--- src/rtl/eviction_write_buffer.sv ---
`default_nettype none
// ============================================================================
//  Module   : eviction_write_buffer
//  Purpose  : FIFO of evicted dirty cache lines between the L1 data cache and
//             physical memory. It takes a whole line per cycle, merges repeat
//             evictions of the same line, answers lookups, and drains one
//             line per memory burst.
//  Revision : 1.0 - initial release
// ============================================================================
module eviction_write_buffer #(
    parameter int BURST_W  = 128,
    parameter int ADDR_W   = 16,
    parameter int OFFSET_W = 4,
    parameter int DEPTH    = 4,
    parameter int CNT_W    = $clog2(DEPTH + 1)
) (
    input  logic               clk,
    input  logic               rst,
    input  logic               wb_push,
    input  logic [ADDR_W-1:0]  wb_push_addr,
    input  logic [BURST_W-1:0] wb_push_data,
    output logic               wb_full,
    output logic               wb_empty,
    output logic [CNT_W-1:0]   count,
    output logic               overflow,
    input  logic [ADDR_W-1:0]  lookup_addr,
    output logic               lookup_hit,
    output logic [BURST_W-1:0] lookup_data,
    input  logic               drain_pause,
    output logic               pmem_write,
    output logic [ADDR_W-1:0]  pmem_address,
    output logic [BURST_W-1:0] pmem_wdata,
    input  logic               pmem_resp
);

    localparam int c_LA_W  = ADDR_W - OFFSET_W;
    localparam int c_PTR_W = (DEPTH > 1) ? $clog2(DEPTH) : 1;

    localparam logic [0:0] c_IDLE  = 1'b0;
    localparam logic [0:0] c_DRAIN = 1'b1;

    // Entry storage
    logic [DEPTH-1:0]   valid_q;
    logic [c_LA_W-1:0]  line_q [DEPTH];
    logic [BURST_W-1:0] data_q [DEPTH];

    logic [c_PTR_W-1:0] head_q, tail_q;
    logic [CNT_W-1:0]   count_q, count_d;
    logic               overflow_q;
    logic [0:0]         state_q, state_d;
    logic [ADDR_W-1:0]  pmem_addr_q, pmem_addr_d;
    logic [BURST_W-1:0] pmem_wdata_q, pmem_wdata_d;

    logic [c_LA_W-1:0]  w_push_line, w_look_line;
    logic [DEPTH-1:0]   w_coal_vec;
    logic               w_full, w_pop, w_coalesce, w_append, w_drop;

    // Offset bits of incoming addresses carry no information for a line buffer
    logic w_unused_offsets;
    assign w_unused_offsets = ^{wb_push_addr[OFFSET_W-1:0], lookup_addr[OFFSET_W-1:0]};

    assign w_push_line = wb_push_addr[ADDR_W-1:OFFSET_W];
    assign w_look_line = lookup_addr[ADDR_W-1:OFFSET_W];

    // The in-flight head is excluded from merging so its burst data stays stable
    generate
        for (genvar g = 0; g < DEPTH; g++) begin : g_match
            assign w_coal_vec[g] = valid_q[g] && (line_q[g] == w_push_line) &&
                                   !((state_q == c_DRAIN) && (head_q == c_PTR_W'(g)));
        end
    endgenerate

    assign w_full     = (count_q == CNT_W'(DEPTH));
    assign w_pop      = (state_q == c_DRAIN) && pmem_resp;
    assign w_coalesce = wb_push && (|w_coal_vec);
    assign w_append   = wb_push && !(|w_coal_vec) && (!w_full || w_pop);
    assign w_drop     = wb_push && !(|w_coal_vec) && w_full && !w_pop;

    function automatic logic [c_PTR_W-1:0] next_ptr(input logic [c_PTR_W-1:0] p);
        if (p == c_PTR_W'(DEPTH - 1)) begin
            return '0;
        end
        return p + 1'b1;
    endfunction

    // Entry update: append at tail wins over clearing a popped head (full + pop)
    always_ff @(posedge clk or posedge rst) begin
        if (rst) begin
            for (int i = 0; i < DEPTH; i++) begin
                valid_q[i] <= 1'b0;
                line_q[i]  <= '0;
                data_q[i]  <= '0;
            end
        end else begin
            for (int i = 0; i < DEPTH; i++) begin
                if (w_append && (tail_q == c_PTR_W'(i))) begin
                    valid_q[i] <= 1'b1;
                    line_q[i]  <= w_push_line;
                    data_q[i]  <= wb_push_data;
                end else if (w_coalesce && w_coal_vec[i]) begin
                    data_q[i]  <= wb_push_data;
                end else if (w_pop && (head_q == c_PTR_W'(i))) begin
                    valid_q[i] <= 1'b0;
                end
            end
        end
    end

    // Occupancy follows appends and pops; merges leave it unchanged
    always_comb begin
        count_d = count_q;
        if (w_append && !w_pop) begin
            count_d = count_q + 1'b1;
        end else if (!w_append && w_pop) begin
            count_d = count_q - 1'b1;
        end
    end

    // Pointers, occupancy and the sticky drop flag
    always_ff @(posedge clk or posedge rst) begin
        if (rst) begin
            head_q     <= '0;
            tail_q     <= '0;
            count_q    <= '0;
            overflow_q <= 1'b0;
        end else begin
            if (w_append) tail_q <= next_ptr(tail_q);
            if (w_pop)    head_q <= next_ptr(head_q);
            count_q <= count_d;
            if (w_drop) overflow_q <= 1'b1;
        end
    end

    // FSM state register
    always_ff @(posedge clk or posedge rst) begin
        if (rst) begin
            state_q <= c_IDLE;
        end else begin
            state_q <= state_d;
        end
    end

    // FSM next state: the mandatory IDLE cycle between drains falls out of this
    always_comb begin
        state_d = state_q;
        case (state_q)
            c_IDLE:  if ((count_q != '0) && !drain_pause) state_d = c_DRAIN;
            c_DRAIN: if (pmem_resp) state_d = c_IDLE;
            default: state_d = c_IDLE;
        endcase
    end

    // FSM outputs: capture the head line on entry to DRAIN, hold otherwise
    always_comb begin
        pmem_addr_d  = pmem_addr_q;
        pmem_wdata_d = pmem_wdata_q;
        if ((state_q == c_IDLE) && (state_d == c_DRAIN)) begin
            pmem_addr_d  = {line_q[head_q], {OFFSET_W{1'b0}}};
            pmem_wdata_d = data_q[head_q];
        end
    end

    // Burst address/data registers
    always_ff @(posedge clk or posedge rst) begin
        if (rst) begin
            pmem_addr_q  <= '0;
            pmem_wdata_q <= '0;
        end else begin
            pmem_addr_q  <= pmem_addr_d;
            pmem_wdata_q <= pmem_wdata_d;
        end
    end

    // Lookup walks oldest to youngest so the youngest match wins
    always_comb begin
        logic [c_PTR_W:0]   sum;
        logic [c_PTR_W-1:0] idx;
        lookup_hit  = 1'b0;
        lookup_data = '0;
        sum         = '0;
        idx         = '0;
        for (int k = 0; k < DEPTH; k++) begin
            sum = {1'b0, head_q} + (c_PTR_W + 1)'(k);
            if (sum >= (c_PTR_W + 1)'(DEPTH)) begin
                sum = sum - (c_PTR_W + 1)'(DEPTH);
            end
            idx = sum[c_PTR_W-1:0];
            if (valid_q[idx] && (line_q[idx] == w_look_line)) begin
                lookup_hit  = 1'b1;
                lookup_data = data_q[idx];
            end
        end
    end

    assign wb_full      = w_full;
    assign wb_empty     = (count_q == '0);
    assign count        = count_q;
    assign overflow     = overflow_q;
    assign pmem_write   = (state_q == c_DRAIN);
    assign pmem_address = pmem_addr_q;
    assign pmem_wdata   = pmem_wdata_q;

endmodule
`default_nettype wire

--- config.mk ---
export PLATFORM = asap7
export DESIGN_NAME = eviction_write_buffer
export DESIGN_NICKNAME = d
export VERILOG_FILES = /design/src/rtl/eviction_write_buffer.sv
export SDC_FILE = /design/constraint.sdc
export NUM_CORES = 2
export LEC_CHECK = 0
export BUFFER_PORTS_ARGS = -buffer_cell BUFx2_ASAP7_75t_R
export CORE_MARGIN = 1
export CORE_UTILIZATION = 30
export CORNER = TC
export DETAILED_ROUTE_END_ITERATION = 10
export PLACE_DENSITY_LB_ADDON = 0.15
export SLEW_MARGIN = 20
export SYNTH_ARGS = -nofsm -noshare
export SYNTH_HDL_FRONTEND = slang
export SYNTH_SLANG_ARGS = --single-unit
--- constraint.sdc ---
# times in ps, capacitances in fF
create_clock -name clk -period 2220 [get_ports clk]
set_clock_uncertainty 20 [all_clocks]
set_input_delay 222 -clock clk [delete_from_list [all_inputs] [get_ports clk]]
set_output_delay 222 -clock clk [all_outputs]
set_load 1 [all_outputs]
==> flow_metrics.env <==
export IMPL_status="completed"
export IMPL_max_freq_mhz=742
export IMPL_critical_path_max_fanout=63
export IMPL_yosys_warnings=1
export IMPL_core_sq_um=2590
export IMPL_worst_ep_required_time_ps=1978
export IMPL_p_per_area_nw_per_um2=3760
export IMPL_port_buffers=432
export IMPL_hold_viol_final=0
export IMPL_num_fill_cells=12600
export IMPL_drtAntennaViolNets=0
export IMPL_period_minus_slack_ps=1347
export IMPL_drt_iter0_markers=1309
export IMPL_clock_latency_ps=99
export IMPL_fp_dieW_microns=53.0
export IMPL_final_util_pct=33.1
export IMPL_ctsResizeCount=0
export IMPL_synth_cell_area_sq_um=782
export IMPL_cts_buffers=48
export IMPL_synth_cell_types=47
export IMPL_ys_flop_type="DFFASRHQNx1"
export IMPL_dpl_cell_area_sq_um=825
export IMPL_fp_row_count=188
export IMPL_hp_class="reg2reg"
export IMPL_worst_setup_path_start_kind="flop"
export IMPL_grt_usage_pct=9.73
export IMPL_start_util_pct=30.2
export IMPL_grt_pass1_wl_microns=33800
export IMPL_pin_count=445
export IMPL_grt_overflow=0
export IMPL_path_clk_slew_ps=18
export IMPL_avgSynthCellArea_sq_um=0.125
export IMPL_wl_per_cell_microns=3.13
export IMPL_min_period_over_period_pct=60.7
export IMPL_h_tree_depth=2
export IMPL_rsz0062_at_grt="no"
export IMPL_critical_path_arrival_ps=1105
export IMPL_firstDrtPassIters=4
export IMPL_finalSetupTns_ps=0
export IMPL_finalMaxSlewViolations=0
export IMPL_fp_dieArea_sq_um=2810
export IMPL_synth_cells=6267
export IMPL_mostFrequentLayoutCell="AO21x1"
export IMPL_synthArstFlopShare_pct=100
export IMPL_clockRootBuffer="BUFx16f"
export IMPL_ir_drop_uv=1220
export IMPL_gp_congestion=0.562
export IMPL_dpl_hpwl_microns=14500
export IMPL_drc=0
export IMPL_wirelength_microns=23700
export IMPL_dp_cells=7484
export IMPL_vias=60800
export IMPL_grt_pass1_vias=52500
export IMPL_area_growth_syn_to_layout_pct=9.65
export IMPL_layoutNonFillerInstCount=7583
export IMPL_cts_hold_buf=0
export IMPL_ys_ff_latch=713
export IMPL_clock_sinks=713
export IMPL_finalInstanceArea_sq_um=857
export IMPL_final_cell_mix="1,192 x AO21x1, 713 x DFFASRHQNx1, 713 x TIEHIx1"
export IMPL_diodes=0
export IMPL_holdWs_ps=38.1
export IMPL_finalNetCount=7145
export IMPL_slew_headroom_pct=19.3
export IMPL_cp_end_kind="output port"
export IMPL_maxCapViolCount=0
export IMPL_dieHeight_microns=53.0
export IMPL_post_cts_setup_buffers=0
export IMPL_ys_seq_area_share_pct=34.6
export IMPL_worst_pin_slew_ps=258
export IMPL_grt_max_degree=170
export IMPL_setup_violations=0
export IMPL_p_leak_uw=0.625
export IMPL_drive_above_1_share_pct=29.2
export IMPL_cts_tree="built"
export IMPL_cts_max_path_buffers=3
export IMPL_post_drt_via_cell_ratio=8.01
export IMPL_worst_setup_path_type="reg2out"
-- sequential cells by signal, summed over array words and instances (netlist names) --
register and count:
pmem_wdata 128, tail_q 2, overflow 1, count 3
pmem_address 12, head_q 2, pmem_write 1, data_q 512
valid_q 4, line_q 48
-- stage by stage --
step | power [uW] | worst slack [ps]
floorplan | 2600 | 985
global placement | 2800 | 1000
detailed placement | 2810 | 997
CTS | 3220 | 874
global route | 3360 | 827
finish | 3230 | 873
-- metal layers --
metal	up-vias	GRT usage, %	wire (microns)
M7	-	0	0
M6	0	0	0
M5	2	2.00	752
M4	418	2.32	1890
M3	2950	19.4	11200
M2	35500	23.7	9830
M1	21900	-	-
-- worst max-delay path, stage by stage (launching register included) --
cell	delay [ps]
DFFASRHQNx1	138
BUFx3	82
BUFx3	99
OA211x2	76
AO21x1	25
XNOR2x2	31
AND5x2	83
NAND2x2	82
BUFx3	80
BUFx3	84
OA221x2	58
OAI21x1	20
BUFx2	24
-- Yosys cell counts, drive strengths merged (50+ instances only) --
cell type,number,area (sq um)
NOR2,516,45.1
AND2,294,25.8
OA211,304,35.5
OA21,582,59.4
AND3,263,23.0
OA221,128,29.9
BUF,596,47.8
XNOR2,50,8.03
AO21,1193,104
INV,570,25.0
NAND2,614,53.8
DFFASRHQN,713,270
OAI21,278,32.4
-- cell type report --
class / instances / area, sq um / area share (%)
clock buffers: 71 / 24.8 / 2.89
flip-flops and latches: 713 / 270 / 31.5
tie cells: 717 / 31.4 / 3.66
well taps: 566 / 16.5 / 1.93
multi-input cells: 4386 / 438 / 51.2
inverters: 570 / 25.2 / 2.94
clock inverters: 16 / 2.10 / 0.245
repair buffers: 544 / 48.3 / 5.64
-- cell families after synthesis --
family,share of synthesized area (%)
flip-flops,34.6
buffers and inverters,9.31
AND/OR/NAND/NOR,19.8
AO/OA/AOI/OAI,34.7
XOR/XNOR,1.60
other,0.0112
-- path summary, 6_finish.rpt --
path	startpoint	endpoint	slack [ps]	depth (start not counted)
hold reg to reg	pmem_address[13]$_DFFE_PP0P_	pmem_address[13]$_DFFE_PP0P_	38	1
min in group asynchronous	rst	count[1]$_DFFE_PP0P_	110	2
max in group asynchronous	rst	data_q[419]$_DFFE_PP0P_	1602	6
setup reg to reg	head_q[1]$_DFFE_PP0P_	data_q[175]$_DFFE_PP0P_	1332	10
hold / removal	pmem_address[13]$_DFFE_PP0P_	pmem_address[13]$_DFFE_PP0P_	38	1
setup / recovery	head_q[1]$_DFFE_PP0P_	lookup_data[62]	873	12
-- power by group --
part / internal (uW) / switching, uW / total [uW]
clock network: 252 / 156 / 409
logic: 1010 / 1010 / 2020
registers: 648 / 149 / 797
total: 1910 / 1320 / 3230
No activity file was read; power rests on OpenSTA's default activity.
